This run uses the ASAP7 PDK with modified .lib files. The gates' delay, capacitance and power values were changed, so the results differ from those of the original ASAP7. The other PDK files (.lef, .gds, wire RC) are unchanged.

`src/rtl/gpc_pipe_if.sv`:
```
// Stream bundle for gpc_pipe: input beat channel plus registered result channel.
// A beat moves on a channel only in a cycle where its valid and ready are both high; valid may not wait on ready.
interface gpc_pipe_if #(
  parameter int K0    = 1,
  parameter int K1    = 1,
  parameter int K2    = 3,
  parameter int OUT_W = 4,
  parameter int ACC_W = 8
);
  logic             in_valid;
  logic             in_ready;
  logic [K0-1:0]    src0;
  logic [K1-1:0]    src1;
  logic [K2-1:0]    src2;
  logic             in_last;
  logic             out_valid;
  logic             out_ready;
  logic [OUT_W-1:0] dst;
  logic [ACC_W-1:0] acc;
  logic             acc_ovf;
  logic             out_last;

  modport master (
    output in_valid, src0, src1, src2, in_last, out_ready,
    input  in_ready, out_valid, dst, acc, acc_ovf, out_last
  );

  modport slave (
    input  in_valid, src0, src1, src2, in_last, out_ready,
    output in_ready, out_valid, dst, acc, acc_ovf, out_last
  );
endinterface

```
`src/rtl/gpc_pipe.sv`:
```
// Pipelined generalised parallel counter: dst = pc(src0) + 2*pc(src1) + 4*pc(src2),
// with a per-group running total. STAGES selects a 1- or 2-register pipeline.
module gpc_pipe #(
  parameter int K0     = 1,
  parameter int K1     = 1,
  parameter int K2     = 3,
  parameter int OUT_W  = 4,
  parameter int ACC_W  = 8,
  parameter int STAGES = 2
) (
  input  logic      clk,
  input  logic      rst,
  gpc_pipe_if.slave bus
);
  localparam int C0_W = $clog2(K0 + 1);
  localparam int C1_W = $clog2(K1 + 1);
  localparam int C2_W = $clog2(K2 + 1);

  if (STAGES != 1 && STAGES != 2) begin : g_bad_stages
    $error("gpc_pipe: STAGES must be 1 or 2");
  end
  if (((1 << OUT_W) - 1) < (K0 + 2 * K1 + 4 * K2)) begin : g_bad_out_w
    $error("gpc_pipe: OUT_W too narrow for the maximum weighted sum");
  end
  if (ACC_W < OUT_W || K0 < 1 || K1 < 1 || K2 < 1) begin : g_bad_widths
    $error("gpc_pipe: ACC_W must be >= OUT_W and every column needs at least one bit");
  end

  logic [C0_W-1:0] w_pc0;
  logic [C1_W-1:0] w_pc1;
  logic [C2_W-1:0] w_pc2;

  always_comb begin
    w_pc0 = '0;
    for (int i = 0; i < K0; i++) w_pc0 = w_pc0 + C0_W'(bus.src0[i]);
  end

  always_comb begin
    w_pc1 = '0;
    for (int i = 0; i < K1; i++) w_pc1 = w_pc1 + C1_W'(bus.src1[i]);
  end

  always_comb begin
    w_pc2 = '0;
    for (int i = 0; i < K2; i++) w_pc2 = w_pc2 + C2_W'(bus.src2[i]);
  end

  logic             r_out_valid;
  logic [OUT_W-1:0] r_dst;
  logic [ACC_W-1:0] r_acc;
  logic             r_acc_ovf;
  logic             r_out_last;
  logic             r_group_start;

  logic             w_in_ready;
  logic             w_fin_room;
  logic             w_fin_valid;
  logic             w_fin_load;
  logic [C0_W-1:0]  w_fin_c0;
  logic [C1_W-1:0]  w_fin_c1;
  logic [C2_W-1:0]  w_fin_c2;
  logic             w_fin_last;

  // The final stage may load when it is empty or its beat leaves this cycle.
  assign w_fin_room = !r_out_valid || bus.out_ready;
  assign w_fin_load = w_fin_room && w_fin_valid;

  if (STAGES == 2) begin : g_two
    logic            r_s1_valid;
    logic [C0_W-1:0] r_c0;
    logic [C1_W-1:0] r_c1;
    logic [C2_W-1:0] r_c2;
    logic            r_s1_last;

    assign w_in_ready  = !r_s1_valid || w_fin_room;
    assign w_fin_valid = r_s1_valid;
    assign w_fin_c0    = r_c0;
    assign w_fin_c1    = r_c1;
    assign w_fin_c2    = r_c2;
    assign w_fin_last  = r_s1_last;

    always_ff @(posedge clk or posedge rst) begin
      if (rst) begin
        r_s1_valid <= 1'b0;
        r_c0       <= '0;
        r_c1       <= '0;
        r_c2       <= '0;
        r_s1_last  <= 1'b0;
      end else if (w_in_ready) begin
        r_s1_valid <= bus.in_valid;
        if (bus.in_valid) begin
          r_c0      <= w_pc0;
          r_c1      <= w_pc1;
          r_c2      <= w_pc2;
          r_s1_last <= bus.in_last;
        end
      end
    end
  end else begin : g_one
    assign w_in_ready  = w_fin_room;
    assign w_fin_valid = bus.in_valid;
    assign w_fin_c0    = w_pc0;
    assign w_fin_c1    = w_pc1;
    assign w_fin_c2    = w_pc2;
    assign w_fin_last  = bus.in_last;
  end

  logic [OUT_W-1:0] w_dst;
  logic [ACC_W-1:0] w_base;
  logic [ACC_W:0]   w_sum;
  logic             w_ovf_base;

  assign w_dst      = OUT_W'(w_fin_c0) + (OUT_W'(w_fin_c1) << 1) + (OUT_W'(w_fin_c2) << 2);
  assign w_base     = r_group_start ? '0 : r_acc;
  assign w_ovf_base = r_group_start ? 1'b0 : r_acc_ovf;
  // One extra bit so the carry-out of the group total is visible as the wrap flag.
  assign w_sum      = {1'b0, w_base} + (ACC_W + 1)'(w_dst);

  always_ff @(posedge clk or posedge rst) begin
    if (rst) begin
      r_out_valid   <= 1'b0;
      r_dst         <= '0;
      r_acc         <= '0;
      r_acc_ovf     <= 1'b0;
      r_out_last    <= 1'b0;
      r_group_start <= 1'b1;
    end else if (w_fin_room) begin
      r_out_valid <= w_fin_valid;
      if (w_fin_valid) begin
        r_dst         <= w_dst;
        r_acc         <= w_sum[ACC_W-1:0];
        r_acc_ovf     <= w_ovf_base | w_sum[ACC_W];
        r_out_last    <= w_fin_last;
        r_group_start <= w_fin_last;
      end
    end
  end

  assign bus.in_ready  = w_in_ready;
  assign bus.out_valid = r_out_valid;
  assign bus.dst       = r_dst;
  assign bus.acc       = r_acc;
  assign bus.acc_ovf   = r_acc_ovf;
  assign bus.out_last  = r_out_last;

  logic w_unused;
  assign w_unused = w_fin_load;
endmodule

```
`src/flat_wrapper.sv`:
```
// flat-port wrapper written by rule: the top's interface ports become plain ports
module gpc_pipe_flat 
#(
  parameter int K0     = 1,
  parameter int K1     = 1,
  parameter int K2     = 3,
  parameter int OUT_W  = 4,
  parameter int ACC_W  = 8,
  parameter int STAGES = 2
)
  (clk, rst, bus_in_valid, bus_src0, bus_src1, bus_src2, bus_in_last, bus_out_ready, bus_in_ready, bus_out_valid, bus_dst, bus_acc, bus_acc_ovf, bus_out_last);
  gpc_pipe_if #(.K0(K0), .K1(K1), .K2(K2), .OUT_W(OUT_W), .ACC_W(ACC_W)) bus_i ();
  input  logic clk;
  input  logic rst;
  input wire logic [$bits(bus_i.in_valid)-1:0] bus_in_valid;
  input wire logic [$bits(bus_i.src0)-1:0] bus_src0;
  input wire logic [$bits(bus_i.src1)-1:0] bus_src1;
  input wire logic [$bits(bus_i.src2)-1:0] bus_src2;
  input wire logic [$bits(bus_i.in_last)-1:0] bus_in_last;
  input wire logic [$bits(bus_i.out_ready)-1:0] bus_out_ready;
  output wire logic [$bits(bus_i.in_ready)-1:0] bus_in_ready;
  output wire logic [$bits(bus_i.out_valid)-1:0] bus_out_valid;
  output wire logic [$bits(bus_i.dst)-1:0] bus_dst;
  output wire logic [$bits(bus_i.acc)-1:0] bus_acc;
  output wire logic [$bits(bus_i.acc_ovf)-1:0] bus_acc_ovf;
  output wire logic [$bits(bus_i.out_last)-1:0] bus_out_last;
  assign bus_i.in_valid = bus_in_valid;
  assign bus_i.src0 = bus_src0;
  assign bus_i.src1 = bus_src1;
  assign bus_i.src2 = bus_src2;
  assign bus_i.in_last = bus_in_last;
  assign bus_i.out_ready = bus_out_ready;
  assign bus_in_ready = bus_i.in_ready;
  assign bus_out_valid = bus_i.out_valid;
  assign bus_dst = bus_i.dst;
  assign bus_acc = bus_i.acc;
  assign bus_acc_ovf = bus_i.acc_ovf;
  assign bus_out_last = bus_i.out_last;
  gpc_pipe #(.K0(K0), .K1(K1), .K2(K2), .OUT_W(OUT_W), .ACC_W(ACC_W), .STAGES(STAGES)) u_core (.clk(clk), .rst(rst), .bus(bus_i));
endmodule
```
`config.mk`:
```
export PLATFORM = asap7
export DESIGN_NAME = gpc_pipe_flat
export DESIGN_NICKNAME = d
export VERILOG_FILES = /design/src/rtl/gpc_pipe_if.sv /design/src/rtl/gpc_pipe.sv /design/src/flat_wrapper.sv
export SDC_FILE = /design/constraint.sdc
export NUM_CORES = 1
export LEC_CHECK = 0
export ABC_CLOCK_PERIOD_IN_PS = 544
export BC_NLDM_LIB_FILES = /design/modified/asap7sc7p5t_AO_RVT_FF_nldm_211120.lib /design/modified/asap7sc7p5t_INVBUF_RVT_FF_nldm_220122.lib /design/modified/asap7sc7p5t_OA_RVT_FF_nldm_211120.lib /design/modified/asap7sc7p5t_SIMPLE_RVT_FF_nldm_211120.lib /design/modified/asap7sc7p5t_SEQ_RVT_FF_nldm_220123.lib
export BUFFER_PORTS_ARGS = -buffer_cell BUFx4_ASAP7_75t_R
export CAP_MARGIN = 20
export CORE_ASPECT_RATIO = 1.2
export CORE_UTILIZATION = 60
export CORNER = BC
export CTS_CLUSTER_SIZE = 30
export DETAILED_ROUTE_END_ITERATION = 12
export PLACE_DENSITY = 0.86
export SETUP_SLACK_MARGIN = 50.0
export SYNTH_ARGS = -nofsm -noshare
export SYNTH_HDL_FRONTEND = slang
export SYNTH_SLANG_ARGS = --single-unit
```
`constraint.sdc`:
```
# times in ps, capacitances in fF
create_clock -name clk -period 544 [get_ports clk]
set_input_delay 54.4 -clock clk [delete_from_list [all_inputs] [get_ports clk]]
set_output_delay 54.4 -clock clk [all_outputs]
set_load 1 [all_outputs]
```
`asap7_excerpts/config.mk`:
```
# From asap7/config.mk (excerpt)
# A value set with ?= is a default, which the design's own settings replace.
export DONT_USE_CELLS          = *x1p*_ASAP7* *xp*_ASAP7*
export DONT_USE_CELLS          += SDF* ICG*
export IO_PLACER_H             ?= M4
export IO_PLACER_V             ?= M5
export PLACE_DENSITY ?= 0.60
export MIN_ROUTING_LAYER       ?= M2
export MIN_CLK_ROUTING_LAYER   ?= M4
export MAX_ROUTING_LAYER       ?= M7
```
`asap7_excerpts/tech.lef`:
```
# From asap7/lef/asap7_tech_1x_201209.lef (excerpt)
LAYER M1
  TYPE ROUTING ;
  DIRECTION VERTICAL ;
  PITCH 0.036 ;
  WIDTH 0.018 ;
END M1
LAYER M2
  TYPE ROUTING ;
  DIRECTION HORIZONTAL ;
  WIDTH 0.018 ;
  PITCH 0.045 0.036 ;
END M2
LAYER M3
  TYPE ROUTING ;
  DIRECTION VERTICAL ;
  PITCH 0.036 ;
  WIDTH 0.018 ;
END M3
LAYER M4
  TYPE ROUTING ;
  DIRECTION HORIZONTAL ;
  PITCH 0.048 ;
  WIDTH 0.024 ;
END M4
LAYER M5
  TYPE ROUTING ;
  DIRECTION VERTICAL ;
  PITCH 0.048 ;
  WIDTH 0.024 ;
END M5
LAYER M6
  TYPE ROUTING ;
  DIRECTION HORIZONTAL ;
  PITCH 0.064 ;
  WIDTH 0.032 ;
END M6
LAYER M7
  TYPE ROUTING ;
  DIRECTION VERTICAL ;
  PITCH 0.064 ;
  WIDTH 0.032 ;
  TYPE ROUTING ;
  DIRECTION VERTICAL ;
END M7
# From asap7/lef/asap7sc7p5t_28_R_1x_220121a.lef (excerpt)
SITE asap7sc7p5t
  CLASS CORE ;
  SIZE 0.054 BY 0.270 ;
END asap7sc7p5t
```
`asap7_excerpts/setRC.tcl`:
```
# From asap7/setRC.tcl (excerpt)
# kohm/um and fF/um, for estimates until the routed wires are extracted.
set_layer_rc -layer M2 -resistance 4.62311E-02 -capacitance 1.84542E-01
set_layer_rc -layer M3 -resistance 3.63251E-02 -capacitance 1.53955E-01
set_layer_rc -layer M4 -resistance 2.03083E-02 -capacitance 1.89434E-01
set_layer_rc -layer M5 -resistance 1.93005E-02 -capacitance 1.71593E-01
set_layer_rc -layer M6 -resistance 1.18619E-02 -capacitance 1.76146E-01
set_layer_rc -layer M7 -resistance 1.25311E-02 -capacitance 1.47030E-01
set_wire_rc -signal -resistance 3.23151E-02 -capacitance 1.73323E-01
set_wire_rc -clock -resistance 5.13971E-02 -capacitance 1.44549E-01
```
`asap7_excerpts/modified/cells.lib`:
```
/* modified .lib: these are not the original PDK's values */
/* Excerpt of the modified library that the flow read. Cells: for some kinds of gate, the type with
   the most instances after synthesis. Some cells of the worst setup path after synthesis are
   included. Delay tables are given for some arcs of that path, cut to the rows and columns near its
   slews and loads. Where several tables fit an arc's edges, the slowest sets its delay; tables that
   set no delay on this path are left out. The other tables are samples, cut to their first index
   points. Units and nominal conditions, the same in each file, are given once. Other cells,
   attributes and tables are omitted. */
/* /design/modified/asap7sc7p5t_AO_RVT_FF_nldm_211120.lib (modified) */
library (asap7sc7p5t_AO_RVT_FF_nldm_211120) {
  delay_model : table_lookup;
  capacitive_load_unit (1,ff);
  leakage_power_unit : "1pW";
  time_unit : "1ps";
  voltage_unit : "1V";
  nom_voltage : 0.77;
  lu_table_template (delay_template_7x7_x1) {
    variable_1 : input_net_transition;
    variable_2 : total_output_net_capacitance;
  }
  cell (AO22x2_ASAP7_75t_R) {
    area : 0.1458;
    pin (Y) {
      direction : output;
      function : "(A1 * A2) + (B1 * B2)";
      max_capacitance : 92.16;
      timing () {
        related_pin : "B1";
        timing_sense : positive_unate;
        timing_type : combinational;
        when : "(!A1 * A2 * B2)";
        cell_fall (delay_template_7x7_x1) {
          index_1 ("10, 20");
          index_2 ("1.44, 2.88");
          values ( \
            "19.6476, 22.0958", \
            "22.7464, 25.1785" \
          );
        }
      }
    }
    pin (A1) {
      direction : input;
      capacitance : 0.475344;
    }
    pin (A2) {
      direction : input;
      capacitance : 0.516628;
    }
    pin (B1) {
      direction : input;
      capacitance : 0.505786;
    }
    pin (B2) {
      direction : input;
      capacitance : 0.538476;
    }
  }
  cell (AOI21x1_ASAP7_75t_R) {
    area : 0.11664;
    leakage_power () {
      value : 60.5944;
    }
    pin (Y) {
      direction : output;
      function : "(!A1 * !B) + (!A2 * !B)";
      max_capacitance : 23.04;
    }
    pin (A1) {
      direction : input;
      capacitance : 1.02903;
    }
    pin (A2) {
      direction : input;
      capacitance : 0.904509;
    }
    pin (B) {
      direction : input;
      capacitance : 1.03054;
    }
  }
}
/* /design/modified/asap7sc7p5t_INVBUF_RVT_FF_nldm_220122.lib (modified) */
library (asap7sc7p5t_INVBUF_RVT_FF_nldm_211120) {
  lu_table_template (delay_template_7x7_x1) {
    variable_1 : input_net_transition;
    variable_2 : total_output_net_capacitance;
  }
  cell (BUFx2_ASAP7_75t_R) {
    area : 0.0729;
    leakage_power () {
      value : 62.6246;
    }
    pin (Y) {
      direction : output;
      function : "A";
      max_capacitance : 92.16;
      timing () {
        related_pin : "A";
        timing_sense : positive_unate;
        timing_type : combinational;
        cell_rise (delay_template_7x7_x1) {
          index_1 ("10, 20, 40");
          index_2 ("2.88, 5.76, 11.52");
          values ( \
            "15.1805, 18.9148, 25.9751", \
            "17.6542, 21.379, 28.4383", \
            "21.0974, 24.8345, 31.9612" \
          );
        }
      }
    }
    pin (A) {
      direction : input;
      capacitance : 0.432782;
    }
  }
  cell (INVx1_ASAP7_75t_R) {
    area : 0.04374;
    leakage_power () {
      value : 37.8348;
    }
    pin (Y) {
      direction : output;
      function : "!A";
      max_capacitance : 46.08;
      timing () {
        related_pin : "A";
        timing_sense : negative_unate;
        timing_type : combinational;
        cell_fall (delay_template_7x7_x1) {
          index_1 ("20, 40");
          index_2 ("0.72, 1.44, 2.88, 5.76");
          values ( \
            "5.43222, 7.41695, 10.482, 15.5119", \
            "6.82624, 9.50219, 13.6468, 19.8924" \
          );
        }
      }
    }
    pin (A) {
      direction : input;
      capacitance : 0.594833;
    }
  }
}
/* /design/modified/asap7sc7p5t_OA_RVT_FF_nldm_211120.lib (modified) */
library (asap7sc7p5t_OA_RVT_FF_nldm_211120) {
  lu_table_template (delay_template_7x7_x1) {
    variable_1 : input_net_transition;
    variable_2 : total_output_net_capacitance;
  }
  power_lut_template (power_template_7x7_x1) {
    variable_1 : input_transition_time;
    variable_2 : total_output_net_capacitance;
  }
  cell (OA21x2_ASAP7_75t_R) {
    area : 0.10206;
    leakage_power () {
      value : 98.2662;
    }
    pin (Y) {
      direction : output;
      function : "(A1 * B) + (A2 * B)";
      max_capacitance : 92.16;
      internal_power () {
        related_pin : "B";
        when : "(!A1 * A2)";
        rise_power (power_template_7x7_x1) {
          index_1 ("5, 10, 20");
          index_2 ("1.44, 2.88");
          values ( \
            "0.384714, 0.402518", \
            "0.37426, 0.390882", \
            "0.365833, 0.377728" \
          );
        }
      }
    }
    pin (A1) {
      direction : input;
      capacitance : 0.581256;
    }
    pin (A2) {
      direction : input;
      capacitance : 0.609581;
    }
    pin (B) {
      direction : input;
      capacitance : 0.598142;
    }
  }
  cell (OAI22x1_ASAP7_75t_R) {
    area : 0.1458;
    pin (Y) {
      direction : output;
      function : "(!A1 * !A2) + (!B1 * !B2)";
      max_capacitance : 46.08;
      timing () {
        related_pin : "A2";
        timing_sense : negative_unate;
        timing_type : combinational;
        when : "(!A1 * B1 * !B2)";
        cell_rise (delay_template_7x7_x1) {
          index_1 ("5, 10");
          index_2 ("0.72, 1.44, 2.88");
          values ( \
            "7.44795, 9.48384, 13.37", \
            "8.95901, 10.9496, 14.8319" \
          );
        }
      }
    }
    pin (A1) {
      direction : input;
      capacitance : 1.12578;
    }
    pin (A2) {
      direction : input;
      capacitance : 1.25508;
    }
    pin (B1) {
      direction : input;
      capacitance : 1.03813;
    }
    pin (B2) {
      direction : input;
      capacitance : 1.1743;
    }
  }
}
/* /design/modified/asap7sc7p5t_SIMPLE_RVT_FF_nldm_211120.lib (modified) */
library (asap7sc7p5t_SIMPLE_RVT_FF_nldm_250407) {
  lu_table_template (delay_template_7x7) {
    variable_1 : input_net_transition;
    variable_2 : total_output_net_capacitance;
  }
  power_lut_template (power_template_7x7) {
    variable_1 : input_transition_time;
    variable_2 : total_output_net_capacitance;
  }
  cell (AND3x1_ASAP7_75t_R) {
    area : 0.08748;
    cell_leakage_power : 81.8925;
    leakage_power () {
      value : 81.8925;
    }
    pin (Y) {
      direction : output;
      function : "(A * B * C)";
      max_capacitance : 46.08;
    }
    pin (A) {
      direction : input;
      capacitance : 0.607589;
    }
    pin (B) {
      direction : input;
      capacitance : 0.569576;
    }
    pin (C) {
      direction : input;
      capacitance : 0.600238;
    }
  }
  cell (AND5x1_ASAP7_75t_R) {
    area : 0.11664;
    pin (Y) {
      direction : output;
      function : "(A * B * C * D * E)";
      max_capacitance : 368.64;
      timing () {
        related_pin : "D";
        timing_sense : positive_unate;
        timing_type : combinational;
        cell_rise (delay_template_7x7) {
          index_1 ("5, 10, 20");
          index_2 ("5.76, 11.52");
          values ( \
            "30.4721, 41.7736", \
            "31.0147, 42.3272", \
            "31.9548, 43.2528" \
          );
        }
      }
    }
    pin (A) {
      direction : input;
      capacitance : 0.526176;
    }
    pin (B) {
      direction : input;
      capacitance : 0.484566;
    }
    pin (C) {
      direction : input;
      capacitance : 0.483252;
    }
    pin (D) {
      direction : input;
      capacitance : 0.482953;
    }
    pin (E) {
      direction : input;
      capacitance : 0.521177;
    }
  }
  cell (FAx1_ASAP7_75t_R) {
    area : 0.20412;
    cell_leakage_power : 107.618;
    leakage_power () {
      value : 107.618;
    }
    pin (CON) {
      direction : output;
      function : "(!A * !B) + (!A * !CI) + (!B * !CI)";
      max_capacitance : 46.08;
      timing () {
        related_pin : "B";
        timing_sense : negative_unate;
        timing_type : combinational;
        when : "(!A * CI)";
        cell_rise (delay_template_7x7) {
          index_1 ("5, 10");
          index_2 ("1.44, 2.88");
          values ( \
            "14.3018, 19.9859", \
            "15.3575, 21.0848" \
          );
        }
      }
    }
    pin (SN) {
      direction : output;
      function : "(A * B * !CI) + (A * !B * CI) + (!A * B * CI) + (!A * !B * !CI)";
      max_capacitance : 46.08;
    }
    pin (A) {
      direction : input;
      capacitance : 1.51203;
    }
    pin (B) {
      direction : input;
      capacitance : 1.65907;
    }
    pin (CI) {
      direction : input;
      capacitance : 1.22195;
    }
  }
  cell (NAND2x1_ASAP7_75t_R) {
    area : 0.08748;
    cell_leakage_power : 61.3392;
    leakage_power () {
      value : 61.3392;
    }
    pin (Y) {
      direction : output;
      function : "(!A) + (!B)";
      max_capacitance : 46.08;
      timing () {
        related_pin : "B";
        timing_sense : negative_unate;
        timing_type : combinational;
        cell_fall (delay_template_7x7) {
          index_1 ("10, 20, 40");
          index_2 ("1.44, 2.88, 5.76");
          values ( \
            "5.47186, 7.52515, 11.5021", \
            "6.7719, 9.40018, 13.5832", \
            "8.34897, 11.8255, 17.2506" \
          );
        }
      }
      internal_power () {
        related_pin : "B";
        rise_power (power_template_7x7) {
          index_1 ("5, 10, 20");
          index_2 ("0.72, 1.44, 2.88");
          values ( \
            "0.32633, 0.356784, 0.384649", \
            "0.297632, 0.324054, 0.354787", \
            "0.287487, 0.303293, 0.324499" \
          );
        }
      }
    }
    pin (A) {
      direction : input;
      capacitance : 0.798445;
    }
    pin (B) {
      direction : input;
      capacitance : 0.799607;
    }
  }
  cell (NOR2x2_ASAP7_75t_R) {
    area : 0.1458;
    cell_leakage_power : 90.8308;
    leakage_power () {
      value : 90.8308;
    }
    pin (Y) {
      direction : output;
      function : "(!A * !B)";
      max_capacitance : 92.16;
      timing () {
        related_pin : "A";
        timing_sense : negative_unate;
        timing_type : combinational;
        cell_rise (delay_template_7x7) {
          index_1 ("5, 10");
          index_2 ("1.44, 2.88, 5.76");
          values ( \
            "8.81031, 11.2977, 16.1545", \
            "10.3606, 12.9346, 17.821" \
          );
        }
      }
    }
    pin (A) {
      direction : input;
      capacitance : 2.12939;
    }
    pin (B) {
      direction : input;
      capacitance : 2.24885;
    }
  }
  cell (OR3x1_ASAP7_75t_R) {
    area : 0.08748;
    cell_leakage_power : 58.2454;
    leakage_power () {
      value : 58.2454;
    }
    pin (Y) {
      direction : output;
      function : "(A) + (B) + (C)";
      max_capacitance : 46.08;
      timing () {
        related_pin : "A";
        timing_sense : positive_unate;
        timing_type : combinational;
        cell_rise (delay_template_7x7) {
          index_1 ("5, 10, 20");
          index_2 ("0.72, 1.44, 2.88");
          values ( \
            "9.88567, 11.9454, 15.8061", \
            "11.2783, 13.3406, 17.2088", \
            "13.1805, 15.2725, 19.1936" \
          );
        }
      }
    }
    pin (A) {
      direction : input;
      capacitance : 0.640621;
    }
    pin (B) {
      direction : input;
      capacitance : 0.600923;
    }
    pin (C) {
      direction : input;
      capacitance : 0.633343;
    }
  }
  cell (TIEHIx1_ASAP7_75t_R) {
    area : 0.04374;
    cell_leakage_power : 1.03782;
    leakage_power () {
      value : 1.03782;
    }
    pin (H) {
      direction : output;
      function : "1";
    }
  }
  cell (XNOR2x2_ASAP7_75t_R) {
    area : 0.16038;
    cell_leakage_power : 138.929;
    leakage_power () {
      value : 138.929;
    }
    pin (Y) {
      direction : output;
      function : "(A * B) + (!A * !B)";
      max_capacitance : 92.16;
      timing () {
        related_pin : "A";
        timing_sense : non_unate;
        timing_type : combinational;
        cell_rise (delay_template_7x7) {
          index_1 ("5, 10, 20");
          index_2 ("1.44, 2.88, 5.76");
          values ( \
            "20.1132, 22.3126, 26.2613", \
            "21.234, 23.4386, 27.3833", \
            "23.1955, 25.3973, 29.3522" \
          );
        }
      }
    }
    pin (A) {
      direction : input;
      capacitance : 0.963194;
    }
    pin (B) {
      direction : input;
      capacitance : 0.902763;
    }
  }
}
/* /design/modified/asap7sc7p5t_SEQ_RVT_FF_nldm_220123.lib (modified) */
library (asap7sc7p5t_SEQ_RVT_FF_nldm_220123) {
  lu_table_template (delay_template_7x7) {
    variable_1 : input_net_transition;
    variable_2 : total_output_net_capacitance;
  }
  power_lut_template (passive_power_template_7x1) {
    variable_1 : input_transition_time;
  }
  cell (DFFASRHQNx1_ASAP7_75t_R) {
    area : 0.37908;
    leakage_power () {
      value : 221.178;
    }
    pin (QN) {
      direction : output;
      function : "IQN";
      max_capacitance : 46.08;
      timing () {
        related_pin : "CLK";
        timing_sense : non_unate;
        timing_type : rising_edge;
        cell_rise (delay_template_7x7) {
          index_1 ("5, 10");
          index_2 ("2.88, 5.76");
          values ( \
            "39.3596, 47.5859", \
            "40.6584, 48.883" \
          );
        }
      }
    }
    pin (CLK) {
      direction : input;
      capacitance : 0.342143;
      internal_power () {
        when : "(!D * !RESETN * !SETN * !QN)";
        rise_power (passive_power_template_7x1) {
          index_1 ("5, 10, 20");
          values ( \
            "0.4014, 0.395592, 0.389966" \
          );
        }
      }
    }
    pin (D) {
      direction : input;
      capacitance : 0.423932;
    }
    pin (RESETN) {
      direction : input;
      capacitance : 0.545978;
    }
    pin (SETN) {
      direction : input;
      capacitance : 0.791833;
    }
    ff (IQN,IQNN) {
      clear : "!SETN";
      clocked_on : "CLK";
      next_state : "!D";
      preset : "!RESETN";
    }
  }
}
```
Results with the modified .lib:
# Yosys cells after proc, flatten, opt, wreduce, memory -nomap -nowiden
# Cells that the tools add are included.
[totals] elab_cells=25 input_bits=10 reg_bits=22
[classes] mux=2 bitwise=1 reduce_logical=6 add_sub_neg=5
[ops] cell="8-bit by 4-bit adder with 9-bit output" count=1
[ops] cell="8-bit 2-to-1 mux" count=1
[ops] cell="4-bit adder" count=1
[ops] cell="2-bit AND reduction" count=2
[ops] cell="1-bit by 2-bit adder with 3-bit output" count=1
[ops] cell="1-bit by 1-bit adder with 2-bit output" count=1
[ops] cell="2-bit by 1-bit adder with 2-bit output" count=1
[ops] cell="1-bit zero test" count=2
[ops] cell="1-bit logical OR" count=2
[ops] cell="1-bit 2-to-1 mux" count=1
[ops] cell="1-bit OR" count=1

# Depth between registers and ports, before layout
[depth] depth_word=4 ltp_mapped=9 ltp_nobuf=9

# Worst setup path after synthesis
# No wires, ideal clock.
[synth_path] path_kind="flip-flop to flip-flop" start="register u_core.r_group_start" end="register u_core.r_acc[6] (netlist: u_core.bus.acc[6])" stages_incl_launch_ff=10 arrival_time_ps=182.0 slack_ps=349.4 required_ps=531.5 setup_ps=12.5 period_less_slack_ps=194.6 cell_sequence="DFFASRHQNx1 BUFx2 NAND2x1 FAx1 INVx1 AO22x2 OAI22x1 AO21x2 AND5x1 AO221x2"
[synth_between] elab_chain_cells=2
[synth_rtl] item="start: declaration" line="gpc_pipe.sv:53" source="logic r_group_start;"
[synth_rtl] item="start signal: assignment" line="gpc_pipe.sv:134" source="r_group_start <= w_fin_last;"
[synth_rtl] item="8-bit 2-to-1 mux" line="gpc_pipe.sv:114" source="assign w_base = r_group_start ? '0 : r_acc;"
[synth_rtl] item="8-bit by 4-bit adder with 9-bit output" line="gpc_pipe.sv:117" source="assign w_sum = {1'b0, w_base} + (ACC_W + 1)'(w_dst);"
[synth_rtl] item="end signal: assignment" line="gpc_pipe.sv:131" source="r_acc <= w_sum[ACC_W-1:0];"
[synth_rtl] item="end: declaration" line="gpc_pipe.sv:50" source="logic [ACC_W-1:0] r_acc;"
# No other way between the ends.
# A chain may end at the register's enable or synchronous reset.

# Worst setup path in the final report
# Same ends and word-level chain as after synthesis.

# Use of the excerpt's cells after synthesis
[synth_cell_usage] cell="DFFASRHQNx1" count=22 total_area_um2=8.340
[synth_cell_usage] cell="INVx1" count=21 total_area_um2=0.919
[synth_cell_usage] cell="OA21x2" count=15 total_area_um2=1.531
[synth_cell_usage] cell="NAND2x1" count=12 total_area_um2=1.050
[synth_cell_usage] cell="OR3x1" count=8 total_area_um2=0.700
[synth_cell_usage] cell="AOI21x1" count=6 total_area_um2=0.700
[synth_cell_usage] cell="AND3x1" count=6 total_area_um2=0.525
[synth_cell_usage] cell="BUFx2" count=3 total_area_um2=0.219
[synth_cell_usage] cell="FAx1" count=2 total_area_um2=0.408
[synth_cell_usage] cell="XNOR2x2" count=2 total_area_um2=0.321
[synth_cell_usage] cell="NOR2x2" count=2 total_area_um2=0.292
[synth_cell_usage] cell="AND5x1" count=2 total_area_um2=0.233
[synth_cell_usage] cell="AO22x2" count=1 total_area_um2=0.146
[synth_cell_usage] cell="OAI22x1" count=1 total_area_um2=0.146
[synth_cell_usage] cell="TIEHIx1" count=1 total_area_um2=0.044
[synth_cell_usage] cell="types not in the excerpt (15)" count=29 total_area_um2=3.003
[synth_cell_usage] cell="total" count=133 total_area_um2=18.575

# Worst setup path after synthesis, arc by arc
# No wires, ideal clock.
[synth_launch] path_kind="flip-flop to flip-flop" launch_clk_at_ps=0.0
[synth_path_arcs] cell="DFFASRHQNx1" pins="CLK -> QN" edges="rise -> rise" input_slew_ps=0.0 output_load_fF=3.48 cell_delay_ps=39.8 out_arrival_ps=39.8
[synth_path_arcs] cell="BUFx2" pins="A -> Y" edges="rise -> rise" input_slew_ps=26.2 output_load_fF=6.18 cell_delay_ps=23.0 out_arrival_ps=62.7
[synth_path_arcs] cell="NAND2x1" pins="B -> Y" edges="rise -> fall" input_slew_ps=19.6 output_load_fF=1.66 cell_delay_ps=7.1 out_arrival_ps=69.9
[synth_path_arcs] cell="FAx1" pins="B -> CON" edges="fall -> rise" input_slew_ps=9.3 output_load_fF=1.50 cell_delay_ps=15.4 out_arrival_ps=85.3
[synth_path_arcs] cell="INVx1" pins="A -> Y" edges="rise -> fall" input_slew_ps=26.4 output_load_fF=1.74 cell_delay_ps=8.8 out_arrival_ps=94.1
[synth_path_arcs] cell="AO22x2" pins="B1 -> Y" edges="fall -> fall" input_slew_ps=10.8 output_load_fF=1.25 cell_delay_ps=19.6 out_arrival_ps=113.7
[synth_path_arcs] cell="OAI22x1" pins="A2 -> Y" edges="fall -> rise" input_slew_ps=7.8 output_load_fF=1.15 cell_delay_ps=9.5 out_arrival_ps=123.1
[synth_path_arcs] cell="AO21x2" pins="A2 -> Y" edges="rise -> rise" input_slew_ps=19.1 output_load_fF=4.48 cell_delay_ps=23.2 out_arrival_ps=146.3
[synth_path_arcs] cell="AND5x1" pins="D -> Y" edges="rise -> rise" input_slew_ps=17.1 output_load_fF=0.44 cell_delay_ps=21.2 out_arrival_ps=167.5
[synth_path_arcs] cell="AO221x2" pins="C -> Y" edges="rise -> rise" input_slew_ps=7.8 output_load_fF=0.42 cell_delay_ps=14.5 out_arrival_ps=182.0
[synth_path_end] arrival_time_ps=182.0 required_ps=531.5 slack_ps=349.4

Results with the modified .lib:
==> summary.txt <==
Synthesis
  • Top cells by area, synth: DFFASRHQNx1 (45%), OA21x2 (8.2%), NAND2x1 (5.7%)
  • Share of the synthesized area in the top cell type: 44.9%
  • Synth Flop Type: DFFASRHQNx1
  • Cell taking the most area after synthesis: DFFASRHQNx1
  • Post-Syn Area: 18.6 um2
  • Syn Inst Count: 133
  • Synth top cells by count: DFFASRHQNx1 (22), INVx1 (21), OA21x2 (15), NAND2x1 (12), OR3x1 (8)
  • Syn. warnings: 1
  • Asr flop ratio synth: 100%
  • Seq/Total Area, Yosys: 44.9%
  • Top-count cell post-synth: DFFASRHQNx1
  • Yosys cell types: 30
  • Syn_area_per_cell: 0.140 um2
  • Synthesized flop and latch total: 22

Setup path
  • Worst R2R Start: u_core.r_group_start
  • Crit path max fanout: 15
  • CP endpoint kind: flip-flop
  • Critical path startpoint: u_core.r_group_start
  • Crit path DAT: 250 ps
  • CP Class: reg -> reg
  • CP required: 564 ps
  • Crit start category: flip-flop

Timing
  • FMAX: 4360 MHz
  • Setup TNS: 0 ps
  • Clock Skew: 2.36 ps
  • RSZ-0062 raised after global routing: false
  • Max Slew Vio Count: 0
  • Slew headroom: 78.1%
  • Final period util: 42.2%
  • Final hold viol count: 0
  • Tightest Pin Transition: 70.2 ps
  • # setup viols final: 0
  • Post-layout minimum cycle time: 229 ps

Routing
  • Wire length on M2: 101 um
  • Vias: 1312
  • First DRT Iteration DRCs: 25
  • Wire per inst: 1.43 um
  • Remaining DRCs: 0
  • DR WL M4: 26 um
  • Final WL: 314 um
  • Routed Antenna Nets: 0
  • M3 Wirelength: 178 um
  • Drt pass-1 iters: 2
  • Post-DR vias/cell: 5.96

Clocking
  • CTS tree: done
  • Cts bufs inserted: 3
  • H-tree levels: 1
  • Cells resized by post-CTS repair: 0
  • Clock latency on the worst-skew pair: 29 ps
  • Max Root-Sink Buffers: 2
  • # clock sinks: 22
  • CTS Hold Buffers Added: 0
  • Setup bufs post-CTS: 0
  • Clock Tree Root: BUFx2
  • Reg clk slew, reported paths: 20 ps

Die
  • Die area: 57.3 um2
  • DIE WIDTH: 7.08 um
  • Die Y: 8.10 um
  • Rows: 22
  • Starting density of the core: 62.3%
  • Std-Cell Core Area: 29.8 um2
  • Boundary Pins: 26

Final layout
  • Area growth syn-to-layout: 23.4%
  • N_diodes: 0
  • Fin cells: 220
  • Share of layout cells above drive strength 1: 36.4%
  • Filler instances: 156
  • Nets: 189

Run status
  • Status: finished clean

Power
  • Final Total Pwr: 247 uW
  • VDD IR max: 0.00460 V
  • Total power density per cell area: 10800 nW/um2
  • Lkg Pwr: 11.0 nW

Global route
  • Gr usage total: 7.03%
  • First-pass GRT wire length: 538 um
  • Largest net degree at the start of global routing: 23
  • Vias in the first global route: 1348
  • Total gr overflow: 0

Hold path
  • Hold path startpoint: u_core.bus.out_last
  • Hold/Removal Path Class: reg -> reg

Placement
  • HPWL Detailed: 249 um
  • GP Congestion: 0.505
  • Buffers added on ports: 25
  • Cell count after placement: 216

Flow run
  • MaxCap Viol Count: 0
==> critical path, stage by stage (launching register included) <==
cell         delay, ps
DFFASRHQNx1         63
INVx1               17
OR2x2               21
FAx1                15
INVx1               10
AO22x2              20
OAI22x1             10
AO21x2              25
AND5x1              22
AO221x2             15
==> cell families (layout without fill, tap and decap cells) <==
family / after synthesis / after routing / share of synthesized area, %
and+or+nand+nor: 43 / 43 / 21.5
AOI/OAI and AO/OA: 33 / 33 / 19.8
buffers and inverters: 29 / 51 / 8.95
DFF: 22 / 22 / 44.9
adders and majority gates: 3 / 3 / 2.90
xor gates and xnor gates: 2 / 2 / 1.73
other: 1 / 22 / 0.235
==> cell type report <==
cell class	instances	area, um2	area share [%]
inverter	22	0.977	4.26
tap	44	1.28	5.60
clock inverter	1	0.0583	0.254
tie	22	0.962	4.20
multi-input combinational	81	8.53	37.2
clock buffer	3	0.219	0.954
timing repair buffer	25	2.55	11.1
sequential	22	8.34	36.4
==> final timing paths <==
check,to,slack [ps],cells past startpoint
max,u_core.bus.acc[6],315,9
min,u_core.bus.out_last,32,1
max reg2reg,u_core.bus.acc[6],315,9
min reg2reg,u_core.bus.out_last,32,1
max in group asynchronous,u_core.r_group_start,471,2
min in group asynchronous,u_core.g_two.r_c1,44,2
==> per-stage QoR <==
step	cell area, um2	hold WS, ps	util [%]	worst slack (ps)
2_1_floorplan	19.5	31.2	-	349
3_3_place_gp	22.6	32.5	75.9	323
3_5_place_dp	22.6	32.9	75.9	317
4_1_cts	22.9	33.0	76.8	316
5_1_grt	22.9	33.0	76.8	309
6_report	22.9	32.5	76.8	315
==> layout by cell type (no fill, tap or decap), drive strengths merged <==
master / count
AO22: 1
OR3: 9
NOR2: 3
AO221: 3
OR2: 4
AO21: 5
XNOR2: 2
FA: 2
AND2: 4
INV: 23
OAI22: 1
AND3: 6
OA211: 1
MAJ: 1
DFFASRHQN: 22
OA21: 15
AND4: 3
TIEHI: 22
BUF: 28
NAND2: 12
AND5: 2
AOI21: 6
OAI21: 1
==> registers in the layout, indices dropped and copies added, names as in the netlist <==
signal	count
u_core.bus.acc	8
u_core.g_two.r_c0	1
u_core.g_two.r_c1	1
u_core.bus.out_valid	1
u_core.bus.dst	4
u_core.g_two.r_s1_valid	1
u_core.g_two.r_s1_last	1
u_core.bus.acc_ovf	1
u_core.bus.out_last	1
u_core.r_group_start	1
u_core.g_two.r_c2	2
==> layer usage <==
| layer | vias up | track usage (%) | part of all wire (%) |
|---|---|---|---|
| M1 | 498 | - | - |
| M2 | 730 | 12.8 | 32 |
| M3 | 69 | 16.4 | 57 |
| M4 | 15 | 2.48 | 8.3 |
| M5 | 0 | 2.10 | 2.5 |
| M6 | 0 | 0 | 0 |
| M7 | - | 0 | 0 |
==> power breakdown <==
group / internal, mW / switching (mW) / total, mW
Sequential: 0.0876 / 0.0161 / 0.104
Clock: 0.0101 / 0.0145 / 0.0246
Combinational: 0.0794 / 0.0389 / 0.118
(Power assumes the default switching activity.)
